`config.mk`:
```
export PLATFORM = ihp-sg13g2
export DESIGN_NAME = safe_softmax_exp2_pipe
export DESIGN_NICKNAME = d
export VERILOG_FILES = /design/src/rtl/safe_softmax_exp2_pipe.sv
export SDC_FILE = /design/constraint.sdc
export NUM_CORES = 1
export LEC_CHECK = 0
export BUFFER_PORTS_ARGS = -buffer_cell sg13g2_buf_4
export CAP_MARGIN = 20
export CELL_PAD_IN_SITES_DETAIL_PLACEMENT = 1
export CELL_PAD_IN_SITES_GLOBAL_PLACEMENT = 1
export CORE_ASPECT_RATIO = 1.2
export CORE_MARGIN = 24
export CORE_UTILIZATION = 45
export CTS_CLUSTER_SIZE = 6
export DETAILED_ROUTE_END_ITERATION = 10
export PLACE_DENSITY_LB_ADDON = 0.1
export SLEW_MARGIN = 20
export SYNTH_ARGS = -nofsm -noshare
export SYNTH_HDL_FRONTEND = slang
export SYNTH_SLANG_ARGS = --single-unit
export TNS_END_PERCENT = 20
```
`constraint.sdc`:
```
create_clock -name I_CLK -period 6.9 [get_ports I_CLK]
set_input_delay 1.38 -clock I_CLK [delete_from_list [all_inputs] [get_ports I_CLK]]
set_output_delay 1.38 -clock I_CLK [all_outputs]
set_load 0.02 [all_outputs]
```
`src/rtl/safe_softmax_exp2_pipe.sv`:
```
// safe_softmax_exp2_pipe
// Multi-lane 2^x unit for max-subtracted scores (x <= 0), placed between the
// max-subtract stage and the exp-sum accumulator.
//   S1: clamp x > 0 to 0 and flag it; split x into a right-shift amount and
//       a fraction (segment index + offset inside the segment)
//   S2: chord slope times offset, full-width product
//   S3: base + truncated product, shifted right by the integer part; masking
// All stages advance together on en = ~O_VLD | I_RDY, so bubbles also hold
// under backpressure.
module safe_softmax_exp2_pipe #(
    parameter int D_W    = 16,
    parameter int FRAC_W = 13,
    parameter int SEG    = 4,
    parameter int LANES  = 1
) (
    input  logic                 I_CLK,
    input  logic                 I_RST_N,
    input  logic                 I_VLD,
    output logic                 O_RDY,
    input  logic [LANES*D_W-1:0] I_X,
    input  logic [LANES-1:0]     I_MASK,
    input  logic                 I_LAST,
    output logic                 O_VLD,
    input  logic                 I_RDY,
    output logic [LANES*D_W-1:0] O_Y,
    output logic                 O_LAST,
    output logic [LANES-1:0]     O_ERR
);

    localparam int IDX_W = $clog2(SEG);
    localparam int OFF_W = FRAC_W - IDX_W;
    // Integer part of a clamped x lies in [-2^(SH_W-1), 0], so -n fits SH_W bits.
    localparam int SH_W  = D_W - FRAC_W;
    // 2^(i/SEG) < 2 and the chord slope stays below 2*ln2, so both fit FRAC_W+1 bits.
    localparam int A_W   = FRAC_W + 1;
    localparam int B_W   = FRAC_W + 1;
    localparam int P_W   = B_W + OFF_W;
    localparam int M_W   = FRAC_W + 2;

    typedef logic [SEG-1:0][A_W-1:0] a_rom_t;
    typedef logic [SEG-1:0][B_W-1:0] b_rom_t;

    // Segment base values: round(2^(i/SEG) * 2^FRAC_W).
    function automatic a_rom_t gen_a_rom();
        a_rom_t rom;
        real    scale;
        scale = real'(longint'(1) << FRAC_W);
        for (int i = 0; i < SEG; i++) begin
            rom[i] = A_W'($rtoi(2.0 ** (real'(i) / real'(SEG)) * scale + 0.5));
        end
        return rom;
    endfunction

    // Chord slopes, scaled by SEG so that offset * slope needs one shift by FRAC_W.
    function automatic b_rom_t gen_b_rom();
        b_rom_t rom;
        real    scale;
        real    lo;
        real    hi;
        scale = real'(longint'(1) << FRAC_W);
        for (int i = 0; i < SEG; i++) begin
            lo     = 2.0 ** (real'(i) / real'(SEG));
            hi     = 2.0 ** (real'(i + 1) / real'(SEG));
            rom[i] = B_W'($rtoi((hi - lo) * real'(SEG) * scale + 0.5));
        end
        return rom;
    endfunction

    localparam a_rom_t A_ROM = gen_a_rom();
    localparam b_rom_t B_ROM = gen_b_rom();

    logic                        en;
    logic [LANES-1:0][D_W-1:0]   x_lane;

    logic                        s1_vld_q,  s1_vld_d;
    logic                        s1_last_q, s1_last_d;
    logic [LANES-1:0][SH_W-1:0]  s1_sh_q,   s1_sh_d;
    logic [LANES-1:0][IDX_W-1:0] s1_idx_q,  s1_idx_d;
    logic [LANES-1:0][OFF_W-1:0] s1_off_q,  s1_off_d;
    logic [LANES-1:0]            s1_mask_q, s1_mask_d;
    logic [LANES-1:0]            s1_err_q,  s1_err_d;

    logic                        s2_vld_q,  s2_vld_d;
    logic                        s2_last_q, s2_last_d;
    logic [LANES-1:0][SH_W-1:0]  s2_sh_q,   s2_sh_d;
    logic [LANES-1:0][IDX_W-1:0] s2_idx_q,  s2_idx_d;
    logic [LANES-1:0][P_W-1:0]   s2_p_q,    s2_p_d;
    logic [LANES-1:0]            s2_mask_q, s2_mask_d;
    logic [LANES-1:0]            s2_err_q,  s2_err_d;

    logic                        o_vld_q,   o_vld_d;
    logic                        o_last_q,  o_last_d;
    logic [LANES-1:0][D_W-1:0]   o_y_q,     o_y_d;
    logic [LANES-1:0]            o_err_q,   o_err_d;

    assign x_lane = I_X;
    assign en     = ~o_vld_q | I_RDY;

    assign O_RDY  = en;
    assign O_VLD  = o_vld_q;
    assign O_Y    = o_y_q;
    assign O_LAST = o_last_q;
    assign O_ERR  = o_err_q;

    // S1: clamp positive inputs, split into shift / segment index / offset.
    always_comb begin
        logic             pos;
        logic [D_W-1:0]   xc;
        pos       = 1'b0;
        xc        = '0;
        s1_vld_d  = s1_vld_q;
        s1_last_d = s1_last_q;
        s1_sh_d   = s1_sh_q;
        s1_idx_d  = s1_idx_q;
        s1_off_d  = s1_off_q;
        s1_mask_d = s1_mask_q;
        s1_err_d  = s1_err_q;
        if (en) begin
            s1_vld_d = I_VLD;
            if (I_VLD) begin
                s1_last_d = I_LAST;
                for (int k = 0; k < LANES; k++) begin
                    pos          = ~x_lane[k][D_W-1] & (|x_lane[k][D_W-2:0]);
                    xc           = pos ? '0 : x_lane[k];
                    s1_err_d[k]  = pos;
                    s1_mask_d[k] = I_MASK[k];
                    // sh = -floor(x): two's-complement negate of the integer field
                    s1_sh_d[k]   = ~xc[D_W-1:FRAC_W] + SH_W'(1);
                    s1_idx_d[k]  = xc[FRAC_W-1 -: IDX_W];
                    s1_off_d[k]  = xc[OFF_W-1:0];
                end
            end
        end
    end

    // S2: full-width slope * offset product; truncation happens once in S3.
    always_comb begin
        s2_vld_d  = s2_vld_q;
        s2_last_d = s2_last_q;
        s2_sh_d   = s2_sh_q;
        s2_idx_d  = s2_idx_q;
        s2_p_d    = s2_p_q;
        s2_mask_d = s2_mask_q;
        s2_err_d  = s2_err_q;
        if (en) begin
            s2_vld_d = s1_vld_q;
            if (s1_vld_q) begin
                s2_last_d = s1_last_q;
                s2_sh_d   = s1_sh_q;
                s2_idx_d  = s1_idx_q;
                s2_mask_d = s1_mask_q;
                s2_err_d  = s1_err_q;
                for (int k = 0; k < LANES; k++) begin
                    s2_p_d[k] = P_W'(B_ROM[s1_idx_q[k]]) * P_W'(s1_off_q[k]);
                end
            end
        end
    end

    // S3: interpolate, apply the integer shift and the mask into the output register.
    always_comb begin
        logic [M_W-1:0] m;
        m        = '0;
        o_vld_d  = o_vld_q;
        o_last_d = o_last_q;
        o_y_d    = o_y_q;
        o_err_d  = o_err_q;
        if (en) begin
            o_vld_d = s2_vld_q;
            // Data only moves with a real beat, so outputs keep their last value
            // across bubbles.
            if (s2_vld_q) begin
                o_last_d = s2_last_q;
                for (int k = 0; k < LANES; k++) begin
                    m = M_W'(A_ROM[s2_idx_q[k]]) + M_W'(s2_p_q[k] >> FRAC_W);
                    // A logical shift by >= M_W already yields zero.
                    if (s2_mask_q[k]) begin
                        o_y_d[k] = '0;
                    end else begin
                        o_y_d[k] = D_W'(m >> s2_sh_q[k]);
                    end
                    o_err_d[k] = s2_err_q[k] & ~s2_mask_q[k];
                end
            end
        end
    end

    // Pipeline registers; reset empties the pipe and clears the outputs.
    always_ff @(posedge I_CLK or negedge I_RST_N) begin
        if (!I_RST_N) begin
            s1_vld_q  <= 1'b0;
            s1_last_q <= 1'b0;
            s1_sh_q   <= '0;
            s1_idx_q  <= '0;
            s1_off_q  <= '0;
            s1_mask_q <= '0;
            s1_err_q  <= '0;
            s2_vld_q  <= 1'b0;
            s2_last_q <= 1'b0;
            s2_sh_q   <= '0;
            s2_idx_q  <= '0;
            s2_p_q    <= '0;
            s2_mask_q <= '0;
            s2_err_q  <= '0;
            o_vld_q   <= 1'b0;
            o_last_q  <= 1'b0;
            o_y_q     <= '0;
            o_err_q   <= '0;
        end else begin
            s1_vld_q  <= s1_vld_d;
            s1_last_q <= s1_last_d;
            s1_sh_q   <= s1_sh_d;
            s1_idx_q  <= s1_idx_d;
            s1_off_q  <= s1_off_d;
            s1_mask_q <= s1_mask_d;
            s1_err_q  <= s1_err_d;
            s2_vld_q  <= s2_vld_d;
            s2_last_q <= s2_last_d;
            s2_sh_q   <= s2_sh_d;
            s2_idx_q  <= s2_idx_d;
            s2_p_q    <= s2_p_d;
            s2_mask_q <= s2_mask_d;
            s2_err_q  <= s2_err_d;
            o_vld_q   <= o_vld_d;
            o_last_q  <= o_last_d;
            o_y_q     <= o_y_d;
            o_err_q   <= o_err_d;
        end
    end

endmodule

```
Word level (Yosys, flattened, before mapping) --
Index checks and enable logic that the tools add are counted.
Word-level totals: bits in registers 73, input bits 22, logic and storage cells 41
Operators by class: add/subtract/negate cells 2, multipliers 1, $lt $le $gt $ge 2, shift-type cells 1, mux-type cells 6, bitwise logic cells 7, reduce and logical (&&, ||, !) cells 4
Operators with widths (count):
- 14-bit binary-select mux with 2-bit select | 2
- 16-bit 2-to-1 mux | 2
- 14-bit 2-to-1 mux | 2
- 14-bit by 11-bit multiplier with 25-bit output | 1
- 15-bit by 3-bit right shift with 16-bit output | 1
- 14-bit by 12-bit adder with 15-bit output | 1
- 15-bit OR reduction | 1
- 2-bit by 3-bit < comparator with 1-bit output, second input constant | 2
- 2-bit AND reduction | 3
- 3-bit by 1-bit adder with 3-bit output, second input constant | 1
- 1-bit inverter | 3
- 3-bit inverter | 1
- 1-bit bitwise AND | 2
- 1-bit bitwise OR | 1

Logic depth before layout (Yosys ltp) --
Gate-level depths: netlist of run 1.
word-level depth 5, mapped depth 24

Worst setup path before layout of run 1 --
OpenSTA, ideal clock, no wires.
path type input to output, from in I_RDY, to out O_RDY, arrival 1.603 ns, data required time 5.520 ns, slack 3.917 ns, cell stages on the path 2, cell sequence nand2b_1 > buf_1
Between the ends: longest elaborated chain between the ends 1
RTL lines:
- start, declared | line 24 | input logic I_RDY,
- 1-bit bitwise OR | line 97 | assign en = ~o_vld_q | I_RDY;
- end, declared | line 19 | output logic O_RDY,
No other way between the ends.

Final worst setup path of run 1 --
from reg s1_idx_q[0] in the netlist's numbering, to reg s2_p_q[18] in the netlist's numbering
Between the ends: longest elaborated chain between the ends 3
RTL lines:
- start, declared | line 78 | logic [LANES-1:0][IDX_W-1:0] s1_idx_q, s1_idx_d;
- start signal, assigned | line 213 | s1_idx_q <= s1_idx_d;
- 14-bit binary-select mux with 2-bit select | line 154 | s2_p_d[k] = P_W'(B_ROM[s1_idx_q[k]]) * P_W'(s1_off_q[k]);
- 14-bit 2-to-1 mux (not written as such) | line 154
- 14-bit by 11-bit multiplier with 25-bit output | line 154
- end signal, assigned | line 221 | s2_p_q <= s2_p_d;
- end, declared | line 87 | logic [LANES-1:0][P_W-1:0] s2_p_q, s2_p_d;
No other way between the ends. The select of a mux whose other input is x is not followed. A chain may end at the register's enable or synchronous reset.

==> results of run 1 <==
metal layers:
| metal | global-route usage, % | up-vias | share of wire [%] |
|---|---|---|---|
| Metal1 | - | 5143 | - |
| Metal2 | 27.5 | 4851 | 57 |
| Metal3 | 13.4 | 302 | 38 |
| Metal4 | 0.418 | 0 | 5.2 |
| Metal5 | 0 | - | 0 |
through the flow:
step,power (mW),hold WS (ns),cells,worst slack [ns],utilization (%)
final,3.14,0.284,1503,3.17,47.4
after detailed placement,2.64,0.278,1481,3.22,45.3
after floorplan,2.24,0.262,1457,3.92,-
after CTS,3.15,0.285,1503,3.18,47.4
after global routing,3.39,0.300,1503,2.93,47.4
after global placement,2.60,0.275,1481,3.24,45.3
final timing paths:
path | start | slack [ns] | end | cells after the start
hold reg to reg | O_Y[3]$_DFFE_PN0P_ | 0.28 | O_Y[3]$_DFFE_PN0P_ | 2
setup reg to reg | s1_idx_q[0]$_DFFE_PN0P_ | 3.17 | s2_p_q[18]$_DFFE_PN0P_ | 19
max in group asynchronous | I_RST_N | 4.60 | O_Y[1]$_DFFE_PN0P_ | 5
min in group asynchronous | I_RST_N | 1.30 | s1_off_q[5]$_DFFE_PN0P_ | 1
setup / recovery | s1_idx_q[0]$_DFFE_PN0P_ | 3.17 | s2_p_q[18]$_DFFE_PN0P_ | 19
hold / removal | O_Y[3]$_DFFE_PN0P_ | 0.28 | O_Y[3]$_DFFE_PN0P_ | 2
synth_stat cells, types with 19 or more instances:
cell type and number:
inv_1 61, buf_1 67, xnor2_1 97, buf_2 25, nor2b_1 35, a22oi_1 41, xor2_1 47, or2_1 20
nand3_1 41, and2_1 44, nand3b_1 19, a21o_1 36, and3_1 19, nor2_1 114, a21oi_1 125, nand2b_1 46
mux2_1 31, dfrbpq_1 59, o21ai_1 162, a221oi_1 33, nand2_1 172, nor3_1 33
state kept, by name, summed over array words and instances (netlist names), 2 cells and up:
signal / flops
s2_p_q: 12
s2_idx_q: 2
s1_sh_q: 3
s1_off_q: 11
s1_idx_q: 2
O_Y: 15
s2_sh_q: 3
where the power goes:
part	internal (mW)	total, mW	switching (mW)
logic	0.778	1.94	1.16
registers	0.621	0.705	0.0842
clock network	0.349	0.493	0.143
total	1.75	3.14	1.39
critical path: stages, from the launching register on:
cell      delay (ns)
dfrbpq_1        0.24
buf_1           0.21
buf_1           0.23
buf_1           0.20
buf_1           0.18
nand2_1         0.12
nor2b_1         0.18
xnor2_1         0.14
xnor2_1         0.13
xnor2_1         0.22
xor2_1          0.31
xor2_1          0.37
mux2_1          0.23
a22oi_1         0.09
or4_1           0.12
nand3_1         0.12
a21o_2          0.18
a21oi_1         0.10
mux2_1          0.17
nand2b_1        0.07
cell families after synthesis:
group,Yosys count,synth area share (%)
other,1,0.0420
buffers and inverters,191,10.9
xor gates and xnor gates,144,12.1
and+or+nand+nor,621,32.1
muxes,39,4.60
DFF,59,16.7
AOI/OAI and AO/OA,402,23.5
area by class of cell:
class / instances / area, um2
flip-flops and latches: 59 / 2890
fillers: 2926 / 19900
inverters: 63 / 350
clock inverters: 5 / 27.2
multi-input cells: 1206 / 12500
clock buffers: 17 / 749
repair buffers: 152 / 1390
tie cells: 1 / 7.26
==> results.md, run 1 <==
- Antenna violations before repair: 0
- Most common cell after layout, fill and taps aside: nand2_1
- N_diodes: 0
- Commonest non-fill, non-tap cells in the layout: 172 x nand2_1, 162 x o21ai_1, 125 x a21oi_1, 114 x nor2_1, 112 x buf_1
- Maxcap violations: 0
- Via/cell ratio: 6.85
- GP Congestion: 0.503
- Die ar.: 59500 um2
- Placed instance area: 17100 um2
- Ys Warns: 1
- Hold Path Class: register to register
- DRC errors left: 0
- Final Hold Viols: 0
- Syn_nets: 1479
- Crit path capture type: register
- Yosys top cell area share: 16.7%
- Netlist cell types: 45
- Top_reg_cell synth: dfrbpq_1
- Drt pass-1 iters: 5
- Postcts setup bufs: 0
- CTS hold repair buffers: 0
- TAP cells: 0
- Worst skew pair latency: 0.31 ns
- F_max: 268 MHz
- DR vias: 10300
- Max-fanout violation count: 1
- Slew Limit Fails: 0
- Period utilisation layout: 54.1%
- Peak VDD IR: 3140 uV
- Netlist Area Pre-Place: 17300 um2
- I/O Buffers: 40
- Critical path peak fanout: 8
- Detail Route Antenna Nets: 0
- RSZ-0062 raised after global routing: no
- CP Class: register to register
- Total GRT Usage: 9.92%
- Clock sinks: 59
- Largest net degree at the start of global routing: 17
- Share of layout cells above drive strength 1: 6.19%
- HPWL after DPL: 36900 um
- Mapped Avg Cell Area: 11.8 um2
- # resized after CTS: 0
- Area Overhead vs Synth: 3.73%
- Setup_tns: 0 ns
- Post-route minimum period: 3.73 ns
- DRT Metal2 WL: 25100 um
- Metal3 WL: 16900 um
- FP Rows: 56
- Seq/Total Area, Yosys: 16.7%
- TritonCTS clock tree: done
- Average wire per standard cell: 29.5 um
- Worst-path clk slew: 0.03 ns
- Worst EP required: 7.09 ns
- Register bit total from synthesis: 59
- Leak pwr: 1160 nW
- Die height: 263 um
- Boundary Pins: 42
- Failing checks: fanout limit
- Crit path DAT: 3.92 ns
- PD cells: 175 nW/um2
- Routed wire length: 44300 um
- Vias in the first global route: 10200
- Metal4 wire length: 2290 um
- Clock skew: 0.0145 ns
- CTS Buf Count: 17
- Root Driver: buf_8
- Final Net Count: 1522
- Grt ovf: 0
- Startpoint Class: register
- Die X: 227 um
- Slew headroom: 79.8%
- Initial Util: 45.7%
- Final setup viols: 0
- Area contributors post-synth: dfrbpq_1 17%, o21ai_1 8.5%, xnor2_1 8.2%, nand2_1 7.2%, a21oi_1 6.6%
- Worst-Margin Slew: 0.507 ns
- Leading area contributor after synthesis: dfrbpq_1
- Placeable core region: 37800 um2
- Status: complete, but fails checks
- H-tree depth reported by CTS: 4
- Initial DRC count: 602
- Design Area, Final: 17900 um2
- First-pass GRT wire length: 69500 um
- Clock Path Buffers: 2
- Post-Syn Instances: 1457
(Power assumes the default switching activity.)
==> inputs of run 2 (changes only) <==
- ABC_AREA: unset -> 1
- CORE_UTILIZATION: 45 -> 43
- clock period: 6.9 -> 3.2 ns (I/O delays scaled with it)
==> results.md, run 2 <==
- Grt ovf: 0 (unchanged)
- HPWL after DPL: 29400 um (-20%)
- Clock sinks: 59 (unchanged)
- Commonest non-fill, non-tap cells in the layout: 261 x nand2_1, 180 x inv_1, 135 x nor2_1, 112 x nand3_1, 105 x nand2_2
- Metal4 wire length: 1380 um (-40%)
- CP max stage cell: dfrbpq_2
- Via/cell ratio: 5.75 (-16%)
- DRC errors left: 0 (unchanged)
- Fin Hold WS: 0.288 ns (+0.00428 ns)
- Boundary Pins: 42 (unchanged)
- Hold Path Class: register to register
- Post-route minimum period: 3.05 ns (-0.683 ns)
- CP max stage delay: 0.21 ns (-0.16 ns)
- Initial Util: 44.0% (-1.7 points)
- DRT Metal2 WL: 21000 um (-16%)
- Largest register FFs: 15 (unchanged)
- Top cell by count, worst path: nand2_2
- Vias in the first global route: 8520 (-16%)
- Seq/Total Area, Yosys: 20.0% (+3.3 points)
- I/O Buffers: 40 (unchanged)
- Area contributors post-synth: dfrbpq_1 20%, nand2_1 15%, nor2_1 7.2%, nand3_1 7.0%, inv_1 6.7%
- Period utilisation layout: 95.4% (+41 points)
- Startpoint Class: register
- N_diodes: 0 (unchanged)
- Hold endpoint: O_Y[2]$_DFFE_PN0P_
- Worst-path clk slew: 0.03 ns (about the same)
- Worst EP required: 3.38 ns (-3.71 ns)
- CP Class: register to register
- Detail Route Antenna Nets: 0 (unchanged)
- Area Overhead vs Synth: 14.6%
- F_max: 328 MHz (+22%)
- Share of layout cells above drive strength 1: 17.7% (+12 points)
- Peak VDD IR: 6750 uV (+120%)
- Drt pass-1 iters: 5 (unchanged)
- Worst skew pair latency: 0.30 ns (about the same)
- Leak pwr: 941 nW (-19%)
- Slew headroom: 86.7% (+6.9 points)
- Root Driver: buf_8
- CP Buf/Inv Count: 3 (-1)
- Status: complete, but fails checks
- Clock skew: 0.0177 ns (+0.00325 ns)
- Netlist cell types: 35 (-22%)
- Ys Warns: 1 (unchanged)
- Final Hold Viols: 0 (unchanged)
- TritonCTS clock tree: done
- Die X: 215 um (-5.1%)
- RR Endpoint: s2_p_q[23]$_DFFE_PN0P_
- Worst hold stages: 2 (unchanged)
- Crit path capture type: register
- Worst-Margin Slew: 0.334 ns (-0.173 ns)
- Filler Cell Count: 2604 (-11%)
- Mapped Avg Cell Area: 10.6 um2 (-11%)
- Slew Limit Fails: 0 (unchanged)
- Worst r2r path cells: 26 (+7)
- Total GRT Usage: 8.69% (-1.2 points)
- Routed wire length: 34900 um (-21%)
- Metal3 WL: 12500 um (-26%)
- Worst path top cell family by delay: simple AND/OR/NAND/NOR gates
- Design Area, Final: 16500 um2 (-7.7%)
- Die ar.: 53500 um2 (-10%)
- Register cell area after layout: 2900 um2 (+0.19%)
- H-tree depth reported by CTS: 4 (unchanged)
- RSZ-0062 raised after global routing: yes
- DR vias: 8676 (-16%)
- Leading area contributor after synthesis: dfrbpq_1
- Final Net Count: 1529 (+0.46%)
- GP Congestion: 0.476 (-5.3%)
- TAP cells: 0 (unchanged)
- Largest net degree at the start of global routing: 17 (unchanged)
- First-pass GRT wire length: 54300 um (-22%)
- Most common cell in the netlist: nand2_1
- Netlist Area Pre-Place: 14400 um2 (-16%)
- Yosys top cell area share: 20.0% (+3.3 points)
- Maxcap violations: 0 (unchanged)
- Most frequent cells after synthesis: 303 x nand2_1, 178 x inv_1, 144 x nor2_1, 112 x nand3_1, 105 x a21oi_1
- CTS Buf Count: 17 (unchanged)
- Failing checks: fanout limit
- Most common cell after layout, fill and taps aside: nand2_1
- Critical path peak fanout: 5 (-3)
- Die height: 249 um (-5.3%)
- Placeable core region: 32800 um2 (-13%)
- Syn_nets: 1388 (-6.2%)
- Finished Core Util: 50.4% (+3.0 points)
- Min-delay src: O_Y[2]$_DFFE_PN0P_
- FP Rows: 52 (-7.1%)
- Final setup viols: 0 (unchanged)
- Top_reg_cell synth: dfrbpq_1
- Multi-input logic area: 10200 um2 (-19%)
- Initial DRC count: 424 (-30%)
- Antenna violations before repair: 0 (unchanged)
- FF-to-FF setup slack: 0.15 ns (-3.02 ns)
- Crit path DAT: 3.23 ns (-0.69 ns)
- Average wire per standard cell: 23.1 um (-22%)
- Clock Path Buffers: 2 (unchanged)
- Post-Syn Instances: 1366 (-6.2%)
- Placed instance area: 15000 um2 (-12%)
- Max-fanout violation count: 1 (unchanged)
- PD cells: 398 nW/um2 (+130%)
- Register bit total from synthesis: 59 (unchanged)
- R2r startpoint: s1_idx_q[0]$_DFFE_PN0P_
[run 2: cell count changes after synthesis, moves of 27 or more]
cell	change
nand2_2	+59
inv_1	+117
and2_1	-37
mux2_1	-27
o21ai_1	-79
nand2_1	+131
a221oi_1	-33
nor2_1	+30
nand3_1	+71
buf_1	-48
xnor2_1	-31
[run 2: power breakdown]
| part | switching, mW | total, mW | internal [mW] |
|---|---|---|---|
| Combinational | 2.46 | 4.05 | 1.59 |
| Sequential | 0.123 | 1.47 | 1.35 |
| Clock | 0.301 | 1.05 | 0.752 |
| Total | 2.88 | 6.58 | 3.70 |
[run 2: layout make-up]
type / instances / area share (%)
sequential: 59 / 17.5
inverter: 191 / 6.55
timing repair buffer: 163 / 9.74
multi-input combinational: 1074 / 61.5
clock buffer: 17 / 4.53
clock inverter: 5 / 0.165
tie: 1 / 0.0439
[run 2: routing by layer]
layer / share of wire, % / track usage, % / vias to the layer above
Metal3: 36 / 11.4 / 180
Metal2: 60 / 24.7 / 3848
Metal1: - / - / 4648
Metal4: 3.9 / 0.00820 / 0
Metal5: 0 / 0 / -
[run 2: worst reg2reg max path, stage delays in order (launching register included)]
cell and delay [ns]:
dfrbpq_2 0.21, xnor2_1 0.17, buf_4 0.17, nand2_2 0.10, inv_2 0.06, nand3_1 0.13, buf_2 0.14, nand2_2 0.04
xnor2_1 0.19, xor2_1 0.17, xnor2_1 0.13, nand2_1 0.09, nor2b_2 0.10, xnor2_1 0.10, xor2_1 0.16, xnor2_1 0.13
nand3_1 0.16, nor2b_2 0.08, nand2_2 0.10, nand2_2 0.07, nand3_1 0.15, nand2_2 0.07, nand2_2 0.06, nand2_2 0.04
nand2_2 0.04, nand3_1 0.05, nand2_1 0.05
[run 2: what timing repair did]
| action | in CTS | in global routing |
|---|---|---|
| setup buffers | 0 | 50 |
| pin swaps | 0 | 58 |
| hold buffers | 0 | 0 |
| resized for setup | 1 | 91 |
| hold endpoints to repair | 0 | 0 |
| endpoints found under the setup margin | 4 | 12 |
[run 2: worst max-delay path by stage]
stage / startpoint / end / cells past startpoint
6_report: s1_idx_q[0]$_DFFE_PN0P_ / s2_p_q[23]$_DFFE_PN0P_ / 26
5_1_grt: s1_idx_q[1]$_DFFE_PN0P_ / s2_p_q[23]$_DFFE_PN0P_ / 34
4_1_cts: s1_idx_q[0]$_DFFE_PN0P_ / s2_p_q[16]$_DFFE_PN0P_ / 27
3_5_place_dp: s1_idx_q[0]$_DFFE_PN0P_ / s2_p_q[24]$_DFFE_PN0P_ / 28
3_3_place_gp: s1_idx_q[0]$_DFFE_PN0P_ / s2_p_q[24]$_DFFE_PN0P_ / 28
2_1_floorplan: s1_idx_q[1]$_DFFE_PN0P_ / s2_p_q[24]$_DFFE_PN0P_ / 27
[run 2: logic make-up (layout without fill, tap and decap cells)]
group	after synthesis	count (layout)	synth area share, %
AOI/OAI and AO/OA	228	228	15.2
muxes	4	4	0.503
DFF	59	59	20.0
xor gates and xnor gates	105	105	10.6
buffers and inverters	232	376	11.5
other	1	1	0.0503
and+or+nand+nor	737	737	42.2
[run 2: stage by stage]
stage | TNS [ns] | total power, mW | setup slack [ns] | std cells
2_1_floorplan | 0 | 4.35 | 0.627 | 1366
3_3_place_gp | 0 | 5.10 | 0.0144 | 1438
3_5_place_dp | -0.226 | 5.20 | -0.0701 | 1438
4_1_cts | 0 | 6.29 | 0.0494 | 1460
5_1_grt | -0.635 | 7.13 | -0.103 | 1510
6_report | 0 | 6.58 | 0.149 | 1510
==> inputs of run 3 (changes only) <==
- CELL_PAD_IN_SITES_DETAIL_PLACEMENT: 1 -> 0
- REMOVE_ABC_BUFFERS: unset -> 1
- SKIP_CTS_REPAIR_TIMING: unset -> 1
==> results.md, run 3 (synthesized netlist as in run 2, its figures left out) <==
- F_max: 333 MHz (+1.7%)
- CP Class: register to register
- Fin worst setup slack: 0.199 ns (+0.0504 ns)
- Max-fanout violation count: 1 (unchanged)
- Detail Route Antenna Nets: 0 (unchanged)
- Filler Cell Count: 2139 (-18%)
- HPWL after DPL: 26900 um (-8.3%)
- Setup_tns: 0 ns (unchanged)
- Fin Hold WS: 0.290 ns (+0.00191 ns)
- Routed wire length: 31900 um (-8.6%)
- TritonCTS clock tree: done
- Clock skew: 0.0130 ns (-0.00471 ns)
- Largest net degree at the start of global routing: 17 (unchanged)
- Root Driver: buf_8
- Hold Path Class: register to register
- Via/cell ratio: 5.73 (-0.19%)
- CTS Buf Count: 17 (unchanged)
- Critical path peak fanout: 7 (+2)
- Register cell area after layout: 2890 um2 (about the same)
- Boundary Pins: 42 (unchanged)
- Post-route minimum period: 3.00 ns (-0.0504 ns)
- Multi-input logic area: 10100 um2 (-0.77%)
- N_diodes: 0 (unchanged)
- Die ar.: 53500 um2 (unchanged)
- Area Overhead vs Synth: 13.0%
- Total power: 6.40 mW (-2.7%)
- Die X: 215 um (unchanged)
- GR Layer Usage Metal2: 22.1% (-2.6 points)
- First-pass GRT wire length: 49700 um (-8.5%)
- Worst skew pair latency: 0.30 ns (about the same)
- Peak VDD IR: 11300 uV (+67%)
- Total GRT Usage: 8.06% (-0.62 points)
- Slew Limit Fails: 0 (unchanged)
- Grt ovf: 0 (unchanged)
- TAP cells: 0 (unchanged)
- Failing checks: fanout limit
- Top Usage Layer GRT: Metal2
- GP Congestion: 0.483 (+1.4%)
- Status: complete, but fails checks
- Vias in the first global route: 7966 (-6.5%)
- Commonest non-fill, non-tap cells in the layout: 281 x nand2_1, 181 x inv_1, 138 x nor2_1, 112 x nand3_1, 90 x buf_1
- DRC errors left: 0 (unchanged)
- Leak pwr: 1090 nW (+16%)
- Clock Path Buffers: 2 (unchanged)
- Finished Core Util: 49.7% (-0.69 points)
- Period utilisation layout: 93.8% (-1.6 points)
- PD cells: 392 nW/um2 (-1.3%)
- Initial Util: 44.0% (unchanged)
- H-tree depth reported by CTS: 4 (unchanged)
- Final setup viols: 0 (unchanged)
- Largest register FFs: 15 (unchanged)
- Average wire per standard cell: 21.3 um (-7.7%)
- Worst-Margin Slew: 0.329 ns (-0.00492 ns)
- Metal4 Track Usage GR: 0.262% (+0.25 points)
- Crit path capture type: register
- Worst EP required: 3.38 ns (about the same)
- Slew headroom: 86.9% (+0.20 points)
- Die height: 249 um (unchanged)
- Placeable core region: 32800 um2 (unchanged)
- Metal3 GRT Util: 11.0% (-0.38 points)
- Final Hold Viols: 0 (unchanged)
- I/O Buffers: 40 (unchanged)
- Maxcap violations: 0 (unchanged)
- Post-Place Worst Slack: 0.119 ns (+0.189 ns)
- Most common cell after layout, fill and taps aside: nand2_1
- Startpoint Class: register
- Final Net Count: 1513 (-1.0%)
- Drt pass-1 iters: 5 (unchanged)
- Antenna violations before repair: 0 (unchanged)
- FP Rows: 52 (unchanged)
- Share of layout cells above drive strength 1: 15.6% (-2.2 points)
- Worst-path clk slew: 0.03 ns (about the same)
- Clock sinks: 59 (unchanged)
- Crit path DAT: 3.18 ns (-0.05 ns)
- DR vias: 8568 (-1.2%)
- Initial DRC count: 549 (+29%)
- RSZ-0062 raised after global routing: yes
[run 3: cell count changes in the layout (fill, tap and decap cells not counted), moves of 5 or more]
cell,previous run,this run
a21oi_1,95,89
buf_4,51,44
buf_2,14,9
nand2_2,105,85
nand2_1,261,281
a21oi_2,20,26
buf_1,96,90
[run 3: path summary, 6_finish.rpt]
kind                                            to  cells past startpoint  slack, ns               startpoint
max                         s2_p_q[23]$_DFFE_PN0P_                     23       0.20  s1_idx_q[0]$_DFFE_PN0P_
min                            O_Y[11]$_DFFE_PN0P_                      2       0.29      O_Y[11]$_DFFE_PN0P_
max reg2reg                 s2_p_q[23]$_DFFE_PN0P_                     23       0.20  s1_idx_q[0]$_DFFE_PN0P_
min reg2reg                    O_Y[11]$_DFFE_PN0P_                      2       0.29      O_Y[11]$_DFFE_PN0P_
max in group asynchronous   s2_p_q[20]$_DFFE_PN0P_                      4       1.94                  I_RST_N
min in group asynchronous  s1_off_q[5]$_DFFE_PN0P_                      1       0.54                  I_RST_N
[run 3: per-stage QoR]
stage	std cells	cell area, um2
final	1494	16300
after global routing	1494	16300
after CTS	1435	15600
after detailed placement	1413	14800
after global placement	1413	14800
after floorplan	1325	13900
[run 3: worst max-delay path, stage by stage (launching register included)]
cell and delay [ns]:
dfrbpq_2 0.20, xnor2_1 0.20, buf_2 0.15, buf_8 0.08
o21ai_1 0.11, nand2_1 0.11, xnor2_1 0.13, xor2_1 0.19
xor2_1 0.17, xnor2_1 0.16, xor2_1 0.17, xor2_1 0.17
xnor2_1 0.13, nand2b_2 0.13, nand2_2 0.08, nor2_1 0.11
a21o_1 0.15, nand3_1 0.15, nand2_2 0.07, nand2_2 0.05
nand2_1 0.04, nand2_1 0.05, nand3_1 0.04, nand2_1 0.05
[run 3: area by class of cell]
| type | count | share of cell area, % |
|---|---|---|
| multi-input combinational | 1074 | 61.8 |
| tie | 1 | 0.0445 |
| timing repair buffer | 147 | 9.00 |
| inverter | 191 | 6.63 |
| clock inverter | 5 | 0.167 |
| sequential | 59 | 17.7 |
| clock buffer | 17 | 4.59 |
[run 3: layer usage]
metal   routed length, um  share of wire, %
Metal4               1590               5.0
Metal5                  1            0.0031
Metal3              11800                37
Metal2              18500                58
[run 3: report_power, final]
part	switching [mW]	internal [mW]
combinational	2.33	1.54
clock	0.300	0.752
sequential	0.122	1.35
total	2.75	3.65
